==> config.mk <==
export PLATFORM = ihp-sg13g2
export DESIGN_NAME = spy_path_sampler
export DESIGN_NICKNAME = d
export VERILOG_FILES = /design/src/rtl/spy_path_sampler.sv
export SDC_FILE = /design/constraint.sdc
export NUM_CORES = 1
export LEC_CHECK = 0
export BUFFER_PORTS_ARGS = -buffer_cell sg13g2_buf_2
export CORE_MARGIN = 30
export CORE_UTILIZATION = 50
export DETAILED_ROUTE_END_ITERATION = 10
export PLACE_DENSITY = 0.74
export SLEW_MARGIN = 20
export SYNTH_ARGS = -nofsm -noshare
export SYNTH_HDL_FRONTEND = slang
export SYNTH_SLANG_ARGS = --single-unit
==> constraint.sdc <==
create_clock -name clk -period 1.4 [get_ports clk]
set_clock_uncertainty 0.05 [all_clocks]
set_input_delay 0.28 -clock clk [delete_from_list [all_inputs] [get_ports clk]]
set_output_delay 0.28 -clock clk [all_outputs]
set_load 0.05 [all_outputs]
==> src/rtl/spy_path_sampler.sv <==
// spy_path_sampler: toggles a delay chain input, captures its output W+1 cycles later and counts in-time arrivals.
// Define SPY_SAMPLER_SYNC_EN to put a second stage behind the capture flop and compare from that stage.
module spy_path_sampler #(
  parameter int TRIALS = 256,
  parameter int WAIT_W = 8,
  parameter int SETTLE = 16,
  parameter bit INVERT = 1'b0,
  localparam int CNT_W = $clog2(TRIALS + 1)
) (
  input  logic              clk,
  input  logic              rst,
  input  logic              start,
  input  logic [WAIT_W-1:0] wait_cycles,
  output logic              path_input,
  input  logic              path_result,
  output logic              busy,
  output logic              result_valid,
  input  logic              result_ready,
  output logic [CNT_W-1:0]  hit_count
);

  localparam int SET_W = $clog2(SETTLE + 1);
  localparam logic [SET_W-1:0] SETTLE_LAST = SET_W'(SETTLE - 1);
  localparam logic [CNT_W-1:0] TRIALS_CNT  = CNT_W'(TRIALS);

  typedef enum logic [2:0] {
    S_IDLE,
    S_LAUNCH,
    S_WAIT,
    S_SYNC,
    S_COMPARE,
    S_SETTLE,
    S_DONE
  } state_t;

  state_t            state_q, state_d;
  logic [WAIT_W-1:0] wait_lat_q, wait_lat_d;
  logic [WAIT_W-1:0] wait_cnt_q, wait_cnt_d;
  logic [SET_W-1:0]  settle_cnt_q, settle_cnt_d;
  logic [CNT_W-1:0]  trial_q, trial_d;
  logic [CNT_W-1:0]  hit_q, hit_d;
  logic              path_in_q, path_in_d;
  logic              expect_q, expect_d;
  logic              capture_q, capture_d;
  logic              busy_q, busy_d;
  logic              valid_q, valid_d;
  logic              accept;
  logic              cmp_bit;

`ifdef SPY_SAMPLER_SYNC_EN
  logic sync_q, sync_d;

  assign sync_d  = capture_q;
  assign cmp_bit = sync_q;

  always_ff @(posedge clk or posedge rst) begin
    if (rst) begin
      sync_q <= 1'b0;
    end else begin
      sync_q <= sync_d;
    end
  end
`else
  assign cmp_bit = capture_q;
`endif

  // A finished result may be consumed and replaced by a new start in the same cycle.
  always_comb begin
    accept = 1'b0;
    if (start) begin
      if (state_q == S_IDLE) begin
        accept = 1'b1;
      end else if (state_q == S_DONE && result_ready) begin
        accept = 1'b1;
      end
    end
  end

  always_comb begin
    state_d      = state_q;
    wait_lat_d   = wait_lat_q;
    wait_cnt_d   = wait_cnt_q;
    settle_cnt_d = settle_cnt_q;
    trial_d      = trial_q;
    hit_d        = hit_q;
    path_in_d    = path_in_q;
    expect_d     = expect_q;
    capture_d    = capture_q;
    busy_d       = busy_q;
    valid_d      = valid_q;

    case (state_q)
      S_IDLE: begin
        state_d = S_IDLE;
      end
      S_LAUNCH: begin
        path_in_d  = ~path_in_q;
        expect_d   = ~path_in_q ^ INVERT;
        wait_cnt_d = wait_lat_q;
        state_d    = S_WAIT;
      end
      S_WAIT: begin
        if (wait_cnt_q == '0) begin
          capture_d = path_result;
`ifdef SPY_SAMPLER_SYNC_EN
          state_d   = S_SYNC;
`else
          state_d   = S_COMPARE;
`endif
        end else begin
          wait_cnt_d = wait_cnt_q - WAIT_W'(1);
        end
      end
      S_SYNC: begin
        state_d = S_COMPARE;
      end
      S_COMPARE: begin
        if (cmp_bit == expect_q) begin
          hit_d = hit_q + CNT_W'(1);
        end
        trial_d = trial_q + CNT_W'(1);
        if (trial_q + CNT_W'(1) == TRIALS_CNT) begin
          busy_d  = 1'b0;
          valid_d = 1'b1;
          state_d = S_DONE;
        end else begin
          settle_cnt_d = SETTLE_LAST;
          state_d      = S_SETTLE;
        end
      end
      S_SETTLE: begin
        if (settle_cnt_q == '0) begin
          state_d = S_LAUNCH;
        end else begin
          settle_cnt_d = settle_cnt_q - SET_W'(1);
        end
      end
      S_DONE: begin
        if (result_ready) begin
          valid_d = 1'b0;
          state_d = S_IDLE;
        end
      end
      default: begin
        state_d = S_IDLE;
      end
    endcase

    if (accept) begin
      wait_lat_d = wait_cycles;
      trial_d    = '0;
      hit_d      = '0;
      busy_d     = 1'b1;
      valid_d    = 1'b0;
      state_d    = S_LAUNCH;
    end
  end

  always_ff @(posedge clk or posedge rst) begin
    if (rst) begin
      state_q      <= S_IDLE;
      wait_lat_q   <= '0;
      wait_cnt_q   <= '0;
      settle_cnt_q <= '0;
      trial_q      <= '0;
      hit_q        <= '0;
      path_in_q    <= 1'b0;
      expect_q     <= 1'b0;
      capture_q    <= 1'b0;
      busy_q       <= 1'b0;
      valid_q      <= 1'b0;
    end else begin
      state_q      <= state_d;
      wait_lat_q   <= wait_lat_d;
      wait_cnt_q   <= wait_cnt_d;
      settle_cnt_q <= settle_cnt_d;
      trial_q      <= trial_d;
      hit_q        <= hit_d;
      path_in_q    <= path_in_d;
      expect_q     <= expect_d;
      capture_q    <= capture_d;
      busy_q       <= busy_d;
      valid_q      <= valid_d;
    end
  end

  assign path_input   = path_in_q;
  assign busy         = busy_q;
  assign result_valid = valid_q;
  assign hit_count    = hit_q;

endmodule

; ---- Yosys cells after proc, flatten, opt, wreduce, memory -nomap -nowiden
; Index checks and enable logic that the tools add are counted.
[totals]
register_bits = 46
out_inout_bits = 12
word_cells = 73
[op_classes]
addsub = 4
n_eq_ne = 15
muxes = 26
n_bitwise = 1
n_reduce_logical = 17
[op_table]
columns = operator, count
row1 = 9-bit 2-to-1 mux, 5
row2 = "9-bit by 1-bit adder with 9-bit output, second input constant", 2
row3 = 3-bit case mux with 6 select lines, 1
row4 = 8-bit case mux with 2 select lines, 1
row5 = 3-bit 2-to-1 mux, 4
row6 = "3-bit != test, second input constant", 4
row7 = 5-bit 2-to-1 mux, 2
row8 = 5-bit case mux with 2 select lines, 1
row9 = 2-bit nonzero test, 5
row10 = "3-bit == test, second input constant", 3
row11 = "9-bit == test, second input constant", 1
row12 = 1-bit 2-to-1 mux, 9
row13 = 3-bit AND reduction, 3
row14 = 8-bit zero test, 1
row15 = 8-bit 2-to-1 mux, 1
row16 = 2-bit AND reduction, 4
row17 = "8-bit by 1-bit subtractor with 8-bit output, second input constant", 1
row18 = "3-bit by 2-bit == test with 1-bit output, second input constant", 2
row19 = "2-bit != test, second input constant", 3
row20 = 5-bit zero test, 1
row21 = "5-bit by 1-bit subtractor with 5-bit output, second input constant", 1
row22 = "3-bit by 1-bit == test with 1-bit output, second input constant", 1
row23 = 3-bit zero test, 1
row24 = 3-bit nonzero test, 1
row25 = 5 further kinds, 5

; ---- Logic depth before layout (Yosys ltp)
; Gate-level depths: netlist (run 1).
[logic_depth]
ltp_word = 7
mapped_depth = 6

; ---- Least setup slack after synthesis (run 1)
; Ideal clock, no wire load.
[synth_path]
kind = reg-to-reg
startpoint = register expect_q
endpoint = register hit_q[6], in the netlist hit_count[6]
setup_ns = 0.126
arrival_time_ns = 0.975
required_ns = 1.224
path_slack_ns = 0.249
path_stages_with_launch = 6
n_path_buf = 1
synth_period_minus_slack_ns = 1.151
cell_sequence = dfrbpq_1 > xnor2_1 > nand4_1 > buf_4 > or3_1 > a21oi_1
[synth_between]
elab_chain_len = 3
[synth_rtl]
columns = element, line
row1 = "start, declared", 43  ; logic expect_q, expect_d;
row2 = "start signal, assigned", 180  ; expect_q <= expect_d;
row3 = 1-bit == test, 118  ; if (cmp_bit == expect_q) begin
row4 = 2-bit nonzero test (no line), n/a
row5 = 2-bit AND reduction (no line), n/a
row6 = "end signal, assigned", 178  ; hit_q <= hit_d;
row7 = "end, declared", 41  ; logic [CNT_W-1:0] hit_q, hit_d;
; Every way passes these cells.
; A chain may end at the register's enable or synchronous reset.

; ---- Worst setup path in the final report (run 1)
[layout_path]
startpoint = register state_q[1]
endpoint = register settle_cnt_q[3]
[layout_between]
elab_chain_len = 3
elab_cells_between_ends = 7
classes_between = eq/ne: 4 / mux: 1 / reduce/logical: 2
[layout_rtl]
columns = element, line
row1 = "start, declared", 36  ; state_t state_q, state_d;
row2 = "start signal, assigned", 173  ; state_q <= state_d;
row3 = 3-bit == test, 92  ; case (state_q)
row4 = 2-bit != test (no line) / 2-bit nonzero test (equally long branches), n/a
row5 = 3-bit AND reduction (no line), n/a
row6 = "end signal, assigned", 176  ; settle_cnt_q <= settle_cnt_d;
row7 = "end, declared", 39  ; logic [SET_W-1:0] settle_cnt_q, settle_cnt_d;
; Several ways; a longest one is shown, not always the timed one.

==> results of run 1 <==
[worst min-delay path, cell delays in order]
cell,delay (ns)
buf_2,0.06
nand2_1,0.03
o21ai_1,0.03
[final cells by class]
type	count	area (sq um)
Sequential cell	46	2250
Fill cell	465	3630
Clock inverter	2	10.9
Inverter	11	61.7
Timing Repair Buffer	48	410
Multi-Input combinational cell	176	1870
Clock buffer	9	131
[metal layers]
layer / vias to the layer above / global-route usage (%)
Metal5: - / 0
Metal4: 0 / 0
Metal3: 18 / 6.76
Metal2: 825 / 11.0
Metal1: 998 / -
[through the flow]
step	util, %	area, sq um	hold WS, ns	power, uW	cells
after CTS	56.6	4730	0.140	4020	292
after floorplan	-	4310	0.208	3300	241
after detailed placement	54.9	4590	0.220	3510	281
after global routing	56.6	4730	0.137	4200	292
final	56.6	4730	0.155	4000	292
after global placement	54.9	4590	0.221	3480	281
[final timing paths]
kind                                                   from                     endpoint  cells past startpoint  slack (ns)
worst max register to register       state_q[1]$_DFFE_PP0P_  settle_cnt_q[3]$_DFFE_PP0P_                      5        0.15
worst min register to register  settle_cnt_q[4]$_DFFE_PP0P_  settle_cnt_q[4]$_DFFE_PP0P_                      1        0.23
max in group asynchronous                               rst    wait_lat_q[5]$_DFFE_PP0P_                      4        0.63
min in group asynchronous                               rst       state_q[0]$_DFFE_PP0P_                      2        0.35
worst min-delay path                         wait_cycles[6]    wait_lat_q[6]$_DFFE_PP0P_                      3        0.16
worst max-delay path                 state_q[1]$_DFFE_PP0P_  settle_cnt_q[3]$_DFFE_PP0P_                      5        0.15
[power breakdown]
part           switching (uW)  internal, uW
logic                     546           445
clock network             273           240
registers                 216          2280
[sequential cells by signal (all words and copies together) (netlist names)]
name          count
hit_count         9
trial_q           9
wait_cnt_q        8
wait_lat_q        8
settle_cnt_q      5
state_q           3
busy              1
capture_q         1
expect_q          1
result_valid      1
[cell usage after synthesis, drive strengths merged (3+ instances only)]
cell type   n  area [sq um]
nand3b      6          76.2
nor2b       3          30.8
inv        11          61.7
or3         7          88.9
xnor2       7           102
a22oi       3          32.5
nand4       9          98.0
nand3       9          81.6
or2         3          29.0
dfrbpq     46          2250
buf         8           129
nor2       25           189
mux2        8           145
nand2b      6          59.9
xor2        6          87.1
a21o        4          50.8
and2        8          72.6
a21oi      19           178
nor3        8          72.6
or4         3          43.5
o21ai      14           127
nand2      15           112
a221oi      8           116
[cells by family after synthesis]
logic type                count (synthesis)  share of synthesized area (%)
AOI/OAI and AO/OA                        48                           11.7
xor gates and xnor gates                 13                           4.38
buffers and inverters                    19                           4.42
DFF                                      46                           52.3
muxes                                     8                           3.37
and+or+nand+nor                         107                           23.9
==> summary.txt, run 1 <==
Status
  • Status: finished, final reports clean

Global routing
  • Grt total ovfl: 0
  • First-pass GRT wire length: ~11000 um
  • Largest net degree at the start of global routing: 9
  • GRT Overall Usage: under 10%
  • Vias in the first global route: 1876
  • Initial antenna violation count: 0

Place
  • Gpl congestion: ~0.5
  • Pre-CTS WS: between 0.15 and 0.2 ns
  • Count of input and output buffers: 24
  • HPWL after DPL: approximately 5500 um

STA
  • Pins over their fanout limit: 0
  • Final worst slack: 0.152 ns
  • Post-layout min period: 1.25 ns
  • Total Neg Setup Slack: 0 ns
  • Period Utilization, post-route: between 80 and 90%
  • Fmax achieved: 0.801 GHz
  • RSZ-0062 raised after global routing: no
  • Final Hold Vio Count: 0
  • Worst Max-Slew Pin Slew: a little over 0.3 ns
  • Slew headroom: between 80% and 90%
  • Max-slew violations: 0
  • Final setup violation count: 0

Logic synthesis
  • Synthesized Nets: 254
  • Syn Std Cell Area: 4310 sq um
  • Yosys cell types: 38
  • Syn Inst Count: between 200 and 250
  • Synth Warn #: 1
  • Sequential fraction of the synthesis area: between 50% and 60%
  • Syn avg cell area: about 18 sq um
  • Synth Flop Type: dfrbpq_1
  • Synth Register Bits: 46

Pwr
  • Worst VDD drop: approximately 0.007 V
  • Power Density: approximately 850 nW/um^2
  • Static Leak: ~0.25 uW

Critical path
  • Critical-path maximum fanout: 8
  • Cell Chain, Critical Path: buf_1, nand2b_1, nor2_1, a21oi_1, a221oi_1
  • WP data arrival: 1.29 ns
  • Startpoint Class: flop
  • Setup CP Type: flop to flop
  • Critical Path Slowest Stage Cell: nor2_1
  • CP required: roughly 1.4 ns
  • Crit. End Element: flop
  • Delay of the slowest cell on the worst path: around 0.28 ns
  • Crit path max-delay family: simple AND/OR/NAND/NOR gates
  • Critical path buffers and inverters: 1

CTS
  • Post-CTS Setup Bufs: 0
  • Hold buffers post-CTS: 0
  • Clock H-tree levels: 3
  • Root Driver: buf_4
  • Clock slew at reported path FFs: ~0.04 ns
  • Clock sinks: 46
  • CTS tree: done
  • CTS resizes: 0
  • Total CTS buffers: 9
  • CTS max path bufs: 2
  • Worst skew pair latency: between 0.2 and 0.25 ns

Floorplan
  • I/O pin count: 25
  • DIE WIDTH: 153 um
  • # Taps: 0
  • Rows: 24
  • Die height: 153 um
  • Die footprint: ~23000 sq um
  • Starting Density: between 50% and 60%
  • Core Box Area: roughly 8400 sq um

Routing
  • Routed via count: roughly 1800
  • Pre-antenna DRT Iters: 4
  • DRC Markers: 0
  • Vias/cell: ~6.3
  • ANT nets after route: 0
  • WL final: around 7100 um
  • Metal4 wire len: about 72 um
  • Routed length on Metal3: about 3100 um
  • Highest Signal Layer: Metal4
  • DRT iter0 DRCs: 77
  • DRT Metal2 WL: 3870 um
  • Wire length per cell: between 20 and 25 um

Run
  • Max Cap Viol: 0

Final layout
  • Most common cell after layout, fill and taps aside: dfrbpq_1
  • # diodes: 0
  • Nets@finish: between 300 and 400
  • Synthesis-to-layout area growth: 9.81%
  • Commonest cells after routing, fill and taps aside: 46 x dfrbpq_1, 25 x buf_2, 23 x nor2_1
  • Share of cells above drive strength 1: between 15 and 20%

Hold path
  • Min-delay worst type: primary input to flop
No activity file was read; power rests on OpenSTA's default activity.
==> run 2, diff against run 1 <==
CORE_UTILIZATION = 53   (was 50)
PLACE_DENSITY = 0.78   (was 0.74)
==> run 2 against run 1 <==
Net effect:
- first-iteration DRC count increased by 3.9%
- clock power fell by 2%
- largest cell class unchanged
- worst setup slack improved by 0.0096 ns
- cell count is 0.34% lower
- sequential power barely moved
- wire length down 3.8%
- flip-flop and latch count did not move
==> summary.txt, run 2 (synthesis results as in run 1) <==
Status
  • Status: finished, final reports clean

Run
  • Max Cap Viol: 0

Place
  • Gpl congestion: a little under 0.5
  • HPWL after DPL: between 5000 and 6000 um
  • Area after DPL: approximately 4600 sq um
  • Count of input and output buffers: 24

Routing
  • Pre-antenna DRT Iters: 4
  • DRT iter0 DRCs: 80
  • WL final: 6790 um
  • ANT nets after route: 0
  • Routed via count: 1849
  • DRC Markers: 0
  • Wire length per cell: 23.3 um
  • Vias/cell: 6.35

CTS
  • Hold buffers post-CTS: 0
  • Clock H-tree levels: 3
  • Clock slew at reported path FFs: 0.05 ns
  • Worst skew pair latency: ~0.23 ns
  • Post-CTS Setup Bufs: 0
  • Total CTS buffers: 9
  • CTS resizes: 0
  • Clock sinks: 46
  • Root Driver: buf_4
  • CTS max path bufs: 2
  • CTS tree: done

Critical path
  • Startpoint Class: flop
  • CP required: 1.44 ns
  • Setup CP Type: flop to flop
  • WP data arrival: approximately 1.3 ns
  • Crit. End Element: flop
  • Critical-path maximum fanout: 8

STA
  • Max-slew violations: 0
  • Slew headroom: between 80% and 90%
  • Total Neg Setup Slack: 0 ns
  • Final Hold Vio Count: 0
  • RSZ-0062 raised after global routing: no
  • Final setup violation count: 0
  • Pins over their fanout limit: 0
  • Period Utilization, post-route: between 80% and 90%
  • Worst Max-Slew Pin Slew: around 0.3 ns
  • Fmax achieved: 0.807 GHz
  • Post-layout min period: roughly 1.2 ns

Pwr
  • Design Power: ~4000 uW
  • Combinational power share: between 20% and 30%
  • Internal: ~3000 uW
  • Switch share: 25.6%
  • Sequential Power Share: a little over three fifths
  • Clock power share: about an eighth
  • Net Switching: 1020 uW
  • Static Leak: approximately 0.22 uW
  • Worst VDD drop: approximately 0.0095 V
  • Power Density: between 800 and 900 nW/um^2

Global routing
  • Vias in the first global route: between 1500 and 2000
  • Largest net degree at the start of global routing: 9
  • First-pass GRT wire length: ~11000 um
  • Grt total ovfl: 0
  • GRT Overall Usage: 4.30%
  • Initial antenna violation count: 0

Final layout
  • Post-Layout Inst Area: 4720 sq um
  • Synthesis-to-layout area growth: 9.60%
  • # diodes: 0
  • Commonest cells after routing, fill and taps aside: 46 x dfrbpq_1, 29 x buf_2, 23 x nor2_1
  • Share of cells above drive strength 1: approximately 16%
  • Nets@finish: 304
  • Layout fillers: 390
  • Most common cell after layout, fill and taps aside: dfrbpq_1

Floorplan
  • # Taps: 0
  • Rows: 23
  • Core Box Area: 7800 sq um
  • Die height: 150 um
  • DIE WIDTH: 150 um
  • I/O pin count: 25
  • Starting Density: 55.2%
  • Die footprint: about 23000 sq um

Hold path
  • Min-delay worst type: primary input to flop
==> run 2: cell types whose count changed in the layout (fill, tap and decap cells not counted) <==
cell	change
buf_8	-1
buf_4	+1
buf_2	+4
buf_1	-5
==> run 2: final timing paths <==
kind | from | end | slack, ns | cells after the start
max | state_q[1]$_DFFE_PP0P_ | settle_cnt_q[3]$_DFFE_PP0P_ | 0.16 | 5
min | wait_cycles[6] | wait_lat_q[6]$_DFFE_PP0P_ | 0.16 | 3
max reg2reg | state_q[1]$_DFFE_PP0P_ | settle_cnt_q[3]$_DFFE_PP0P_ | 0.16 | 5
min reg2reg | settle_cnt_q[4]$_DFFE_PP0P_ | settle_cnt_q[4]$_DFFE_PP0P_ | 0.23 | 1
max in group asynchronous | rst | settle_cnt_q[2]$_DFFE_PP0P_ | 0.63 | 4
min in group asynchronous | rst | wait_cnt_q[2]$_DFFE_PP0P_ | 0.34 | 2
==> run 2: power groups by stage <==
stage                     combinational (uW)  clock, uW  sequential, uW
after floorplan                          800          0            2500
after global placement                   975          0            2510
after detailed placement                 997          0            2510
after CTS                               1000        520            2490
after global routing                    1100        563            2530
final                                    996        504            2490
==> run 2: critical path, stage by stage (launching register included) <==
cell and delay [ns]:
dfrbpq_1 0.23, buf_1 0.13, nand2b_1 0.14, nor2_1 0.28
a21oi_1 0.14, a221oi_1 0.13
==> run 2: layer usage <==
layer   share of wire (%)  track usage [%]  vias up  routed length (um)
Metal1                  -                -      995                   -
Metal2                 52             10.7      825                3550
Metal3                 45             6.94       29                3060
Metal4                2.7                0        0                 183
Metal5                  0                0        -                   0
==> run 2: cell type report <==
cell class	count	area, sq um	area share [%]
inverters	11	61.7	1.31
multi-input cells	176	1870	39.5
clock inverters	2	10.9	0.230
clock buffers	9	131	2.76
repair buffers	47	401	8.49
flip-flops and latches	46	2250	47.7
==> run 2: per-stage QoR <==
| step | utilization, % | hold slack, ns | std cells | worst slack, ns |
|---|---|---|---|---|
| after floorplan | - | 0.208 | 241 | 0.0588 |
| after global placement | 58.7 | 0.219 | 280 | 0.251 |
| after detailed placement | 58.7 | 0.218 | 280 | 0.157 |
| after CTS | 60.5 | 0.153 | 291 | 0.166 |
| after global routing | 60.5 | 0.143 | 291 | 0.0537 |
| final | 60.5 | 0.164 | 291 | 0.162 |
==> run 3, diff against run 2 <==
CORE_MARGIN = default   (was 30)
==> run 3 against run 2 <==
Net effect:
- sequential power about the same
- worst setup slack improved by 0.045 ns
- die area decreased by 31%
- register-to-register slack improved by 0.04 ns
- largest cell class unchanged
- via count increased by 4.2%
- first-iteration DRC count up 94%
- combinational power hardly changed
- core utilization rose by 0.14 points
- global-route usage is 2.2 points higher
- maximum frequency grew 3.8%
- critical endpoint is now hit_count[5]$_DFFE_PP0P_
- design area grew 0.23%
==> summary.txt, run 3 (synthesis results as in run 1) <==
Status
  • Status: finished, final reports clean

Routing
  • DRT iter0 DRCs: about 160
  • Vias/cell: 6.69
  • Routed via count: around 1900
  • Wire length per cell: roughly 24 um
  • ANT nets after route: 0
  • DRT Metal2 WL: between 3000 and 4000 um
  • DRC Markers: 0
  • WL final: 6990 um
  • Metal4 wire len: 186 um
  • Pre-antenna DRT Iters: 4
  • Routed length on Metal3: ~3100 um

STA
  • Slew headroom: between 80 and 90%
  • Final Hold Vio Count: 0
  • Fmax achieved: about 0.84 GHz
  • RSZ-0062 raised after global routing: no
  • Total Neg Setup Slack: 0 ns
  • Period Utilization, post-route: a little under nine tenths
  • Final setup violation count: 0
  • Max-slew violations: 0
  • Pins over their fanout limit: 0
  • Worst Max-Slew Pin Slew: just over 0.3 ns
  • Post-layout min period: approximately 1.2 ns

Critical path
  • Delay of the slowest cell on the worst path: roughly 0.23 ns
  • Critical-path maximum fanout: 8
  • Startpoint Class: flop
  • Most used cell, CP: buf_1
  • Critical Path Slowest Stage Cell: dfrbpq_1
  • Critical path buffers and inverters: 2
  • Setup CP Type: flop to flop
  • R2r endpoint: hit_count[5]$_DFFE_PP0P_
  • Reg-to-reg slack, setup: roughly 0.21 ns
  • R2r startpoint: state_q[0]$_DFFE_PP0P_
  • WP data arrival: 1.25 ns
  • CP required: approximately 1.5 ns
  • Crit. End Element: flop
  • Cell Chain, Critical Path: buf_1, nor2_2, nand4_1, buf_1, or3_1, a21oi_1
  • Crit path max-delay family: simple AND/OR/NAND/NOR gates
  • Reg2Reg Depth: 6

Run
  • Max Cap Viol: 0

Pwr
  • Design Power: around 4000 uW
  • Static Leak: 0.213 uW
  • Power Density: about 850 nW/um^2
  • Worst VDD drop: 0.0193 V

Global routing
  • First-pass GRT wire length: ~12000 um
  • Initial antenna violation count: 0
  • GRT Overall Usage: 6.53%
  • Grt total ovfl: 0
  • Vias in the first global route: 1957
  • Largest net degree at the start of global routing: 9

Floorplan
  • I/O pin count: 25
  • Core Box Area: ~7800 sq um
  • Die footprint: between 15000 and 20000 sq um
  • DIE WIDTH: roughly 130 um
  • Starting Density: 55.2%
  • # Taps: 0
  • Rows: 23
  • Die height: about 130 um

Hold path
  • Min-delay worst type: primary input to flop
  • Hold EP: wait_lat_q[6]$_DFFE_PP0P_
  • Worst Hold Depth: 3
  • Hold path start: wait_cycles[6]

Final layout
  • Share of cells above drive strength 1: 16.3%
  • Most common cell after layout, fill and taps aside: dfrbpq_1
  • Commonest cells after routing, fill and taps aside: 46 x dfrbpq_1, 25 x buf_2, 23 x nor2_1
  • Synthesis-to-layout area growth: 9.85%
  • # diodes: 0
  • Nets@finish: ~300
  • Layout fillers: approximately 420
  • Utilization after layout: approximately three fifths

CTS
  • Worst skew pair latency: 0.23 ns
  • Clock sinks: 46
  • CTS max path bufs: 2
  • Clock slew at reported path FFs: around 0.04 ns
  • Post-CTS Setup Bufs: 0
  • Clock H-tree levels: 3
  • CTS resizes: 0
  • Total CTS buffers: 9
  • Root Driver: buf_4
  • Hold buffers post-CTS: 0
  • CTS tree: done

Place
  • Gpl congestion: ~0.45
  • Count of input and output buffers: 24
  • HPWL after DPL: 5370 um
[run 3: how the worst max path moves through the flow]
stage | from | endpoint | depth (start not counted)
final | state_q[0]$_DFFE_PP0P_ | hit_count[5]$_DFFE_PP0P_ | 6
after global routing | state_q[0]$_DFFE_PP0P_ | hit_count[5]$_DFFE_PP0P_ | 6
after CTS | state_q[0]$_DFFE_PP0P_ | hit_count[5]$_DFFE_PP0P_ | 6
after detailed placement | result_ready | busy$_DFFE_PP0P_ | 6
after global placement | result_ready | hit_count[1]$_DFFE_PP0P_ | 6
after floorplan | rst | busy$_DFFE_PP0P_ | 1
[run 3: power by group]
group | total, uW | internal [uW] | switching, uW
logic | 1000 | 449 | 554
registers | 2500 | 2280 | 221
clock network | 515 | 240 | 274
[run 3: per-layer routing]
metal,vias to the layer above,GRT usage (%),share of wire (%)
Metal5,-,0,0
Metal4,0,0.0609,2.7
Metal3,46,9.90,44
Metal2,888,17.1,53
Metal1,992,-,-
[run 3: layout make-up]
class                           count  area, sq um  share of cell area (%)
Timing Repair Buffer               44          412                    8.70
Clock buffer                        9          131                    2.76
Inverter                           11         61.7                    1.30
Sequential cell                    46         2250                    47.6
Clock inverter                      2         10.9                   0.230
Multi-Input combinational cell    176         1870                    39.4
[run 3: metrics by stage]
step                setup WS [ns]  cell area (sq um)  instances  hold WS, ns
floorplan                  0.0588               4310        241        0.208
global placement            0.279               4590        277        0.219
detailed placement          0.237               4590        277        0.228
CTS                         0.218               4740        288        0.153
global route               0.0997               4740        288        0.141
finish                      0.206               4740        288        0.161
[run 3: worst reg2reg max path, stage delays in order (launching register included)]
cell      delay, ns
dfrbpq_1       0.23
buf_1          0.12
nor2_2         0.13
nand4_1        0.12
buf_1          0.16
or3_1          0.19
a21oi_1        0.07
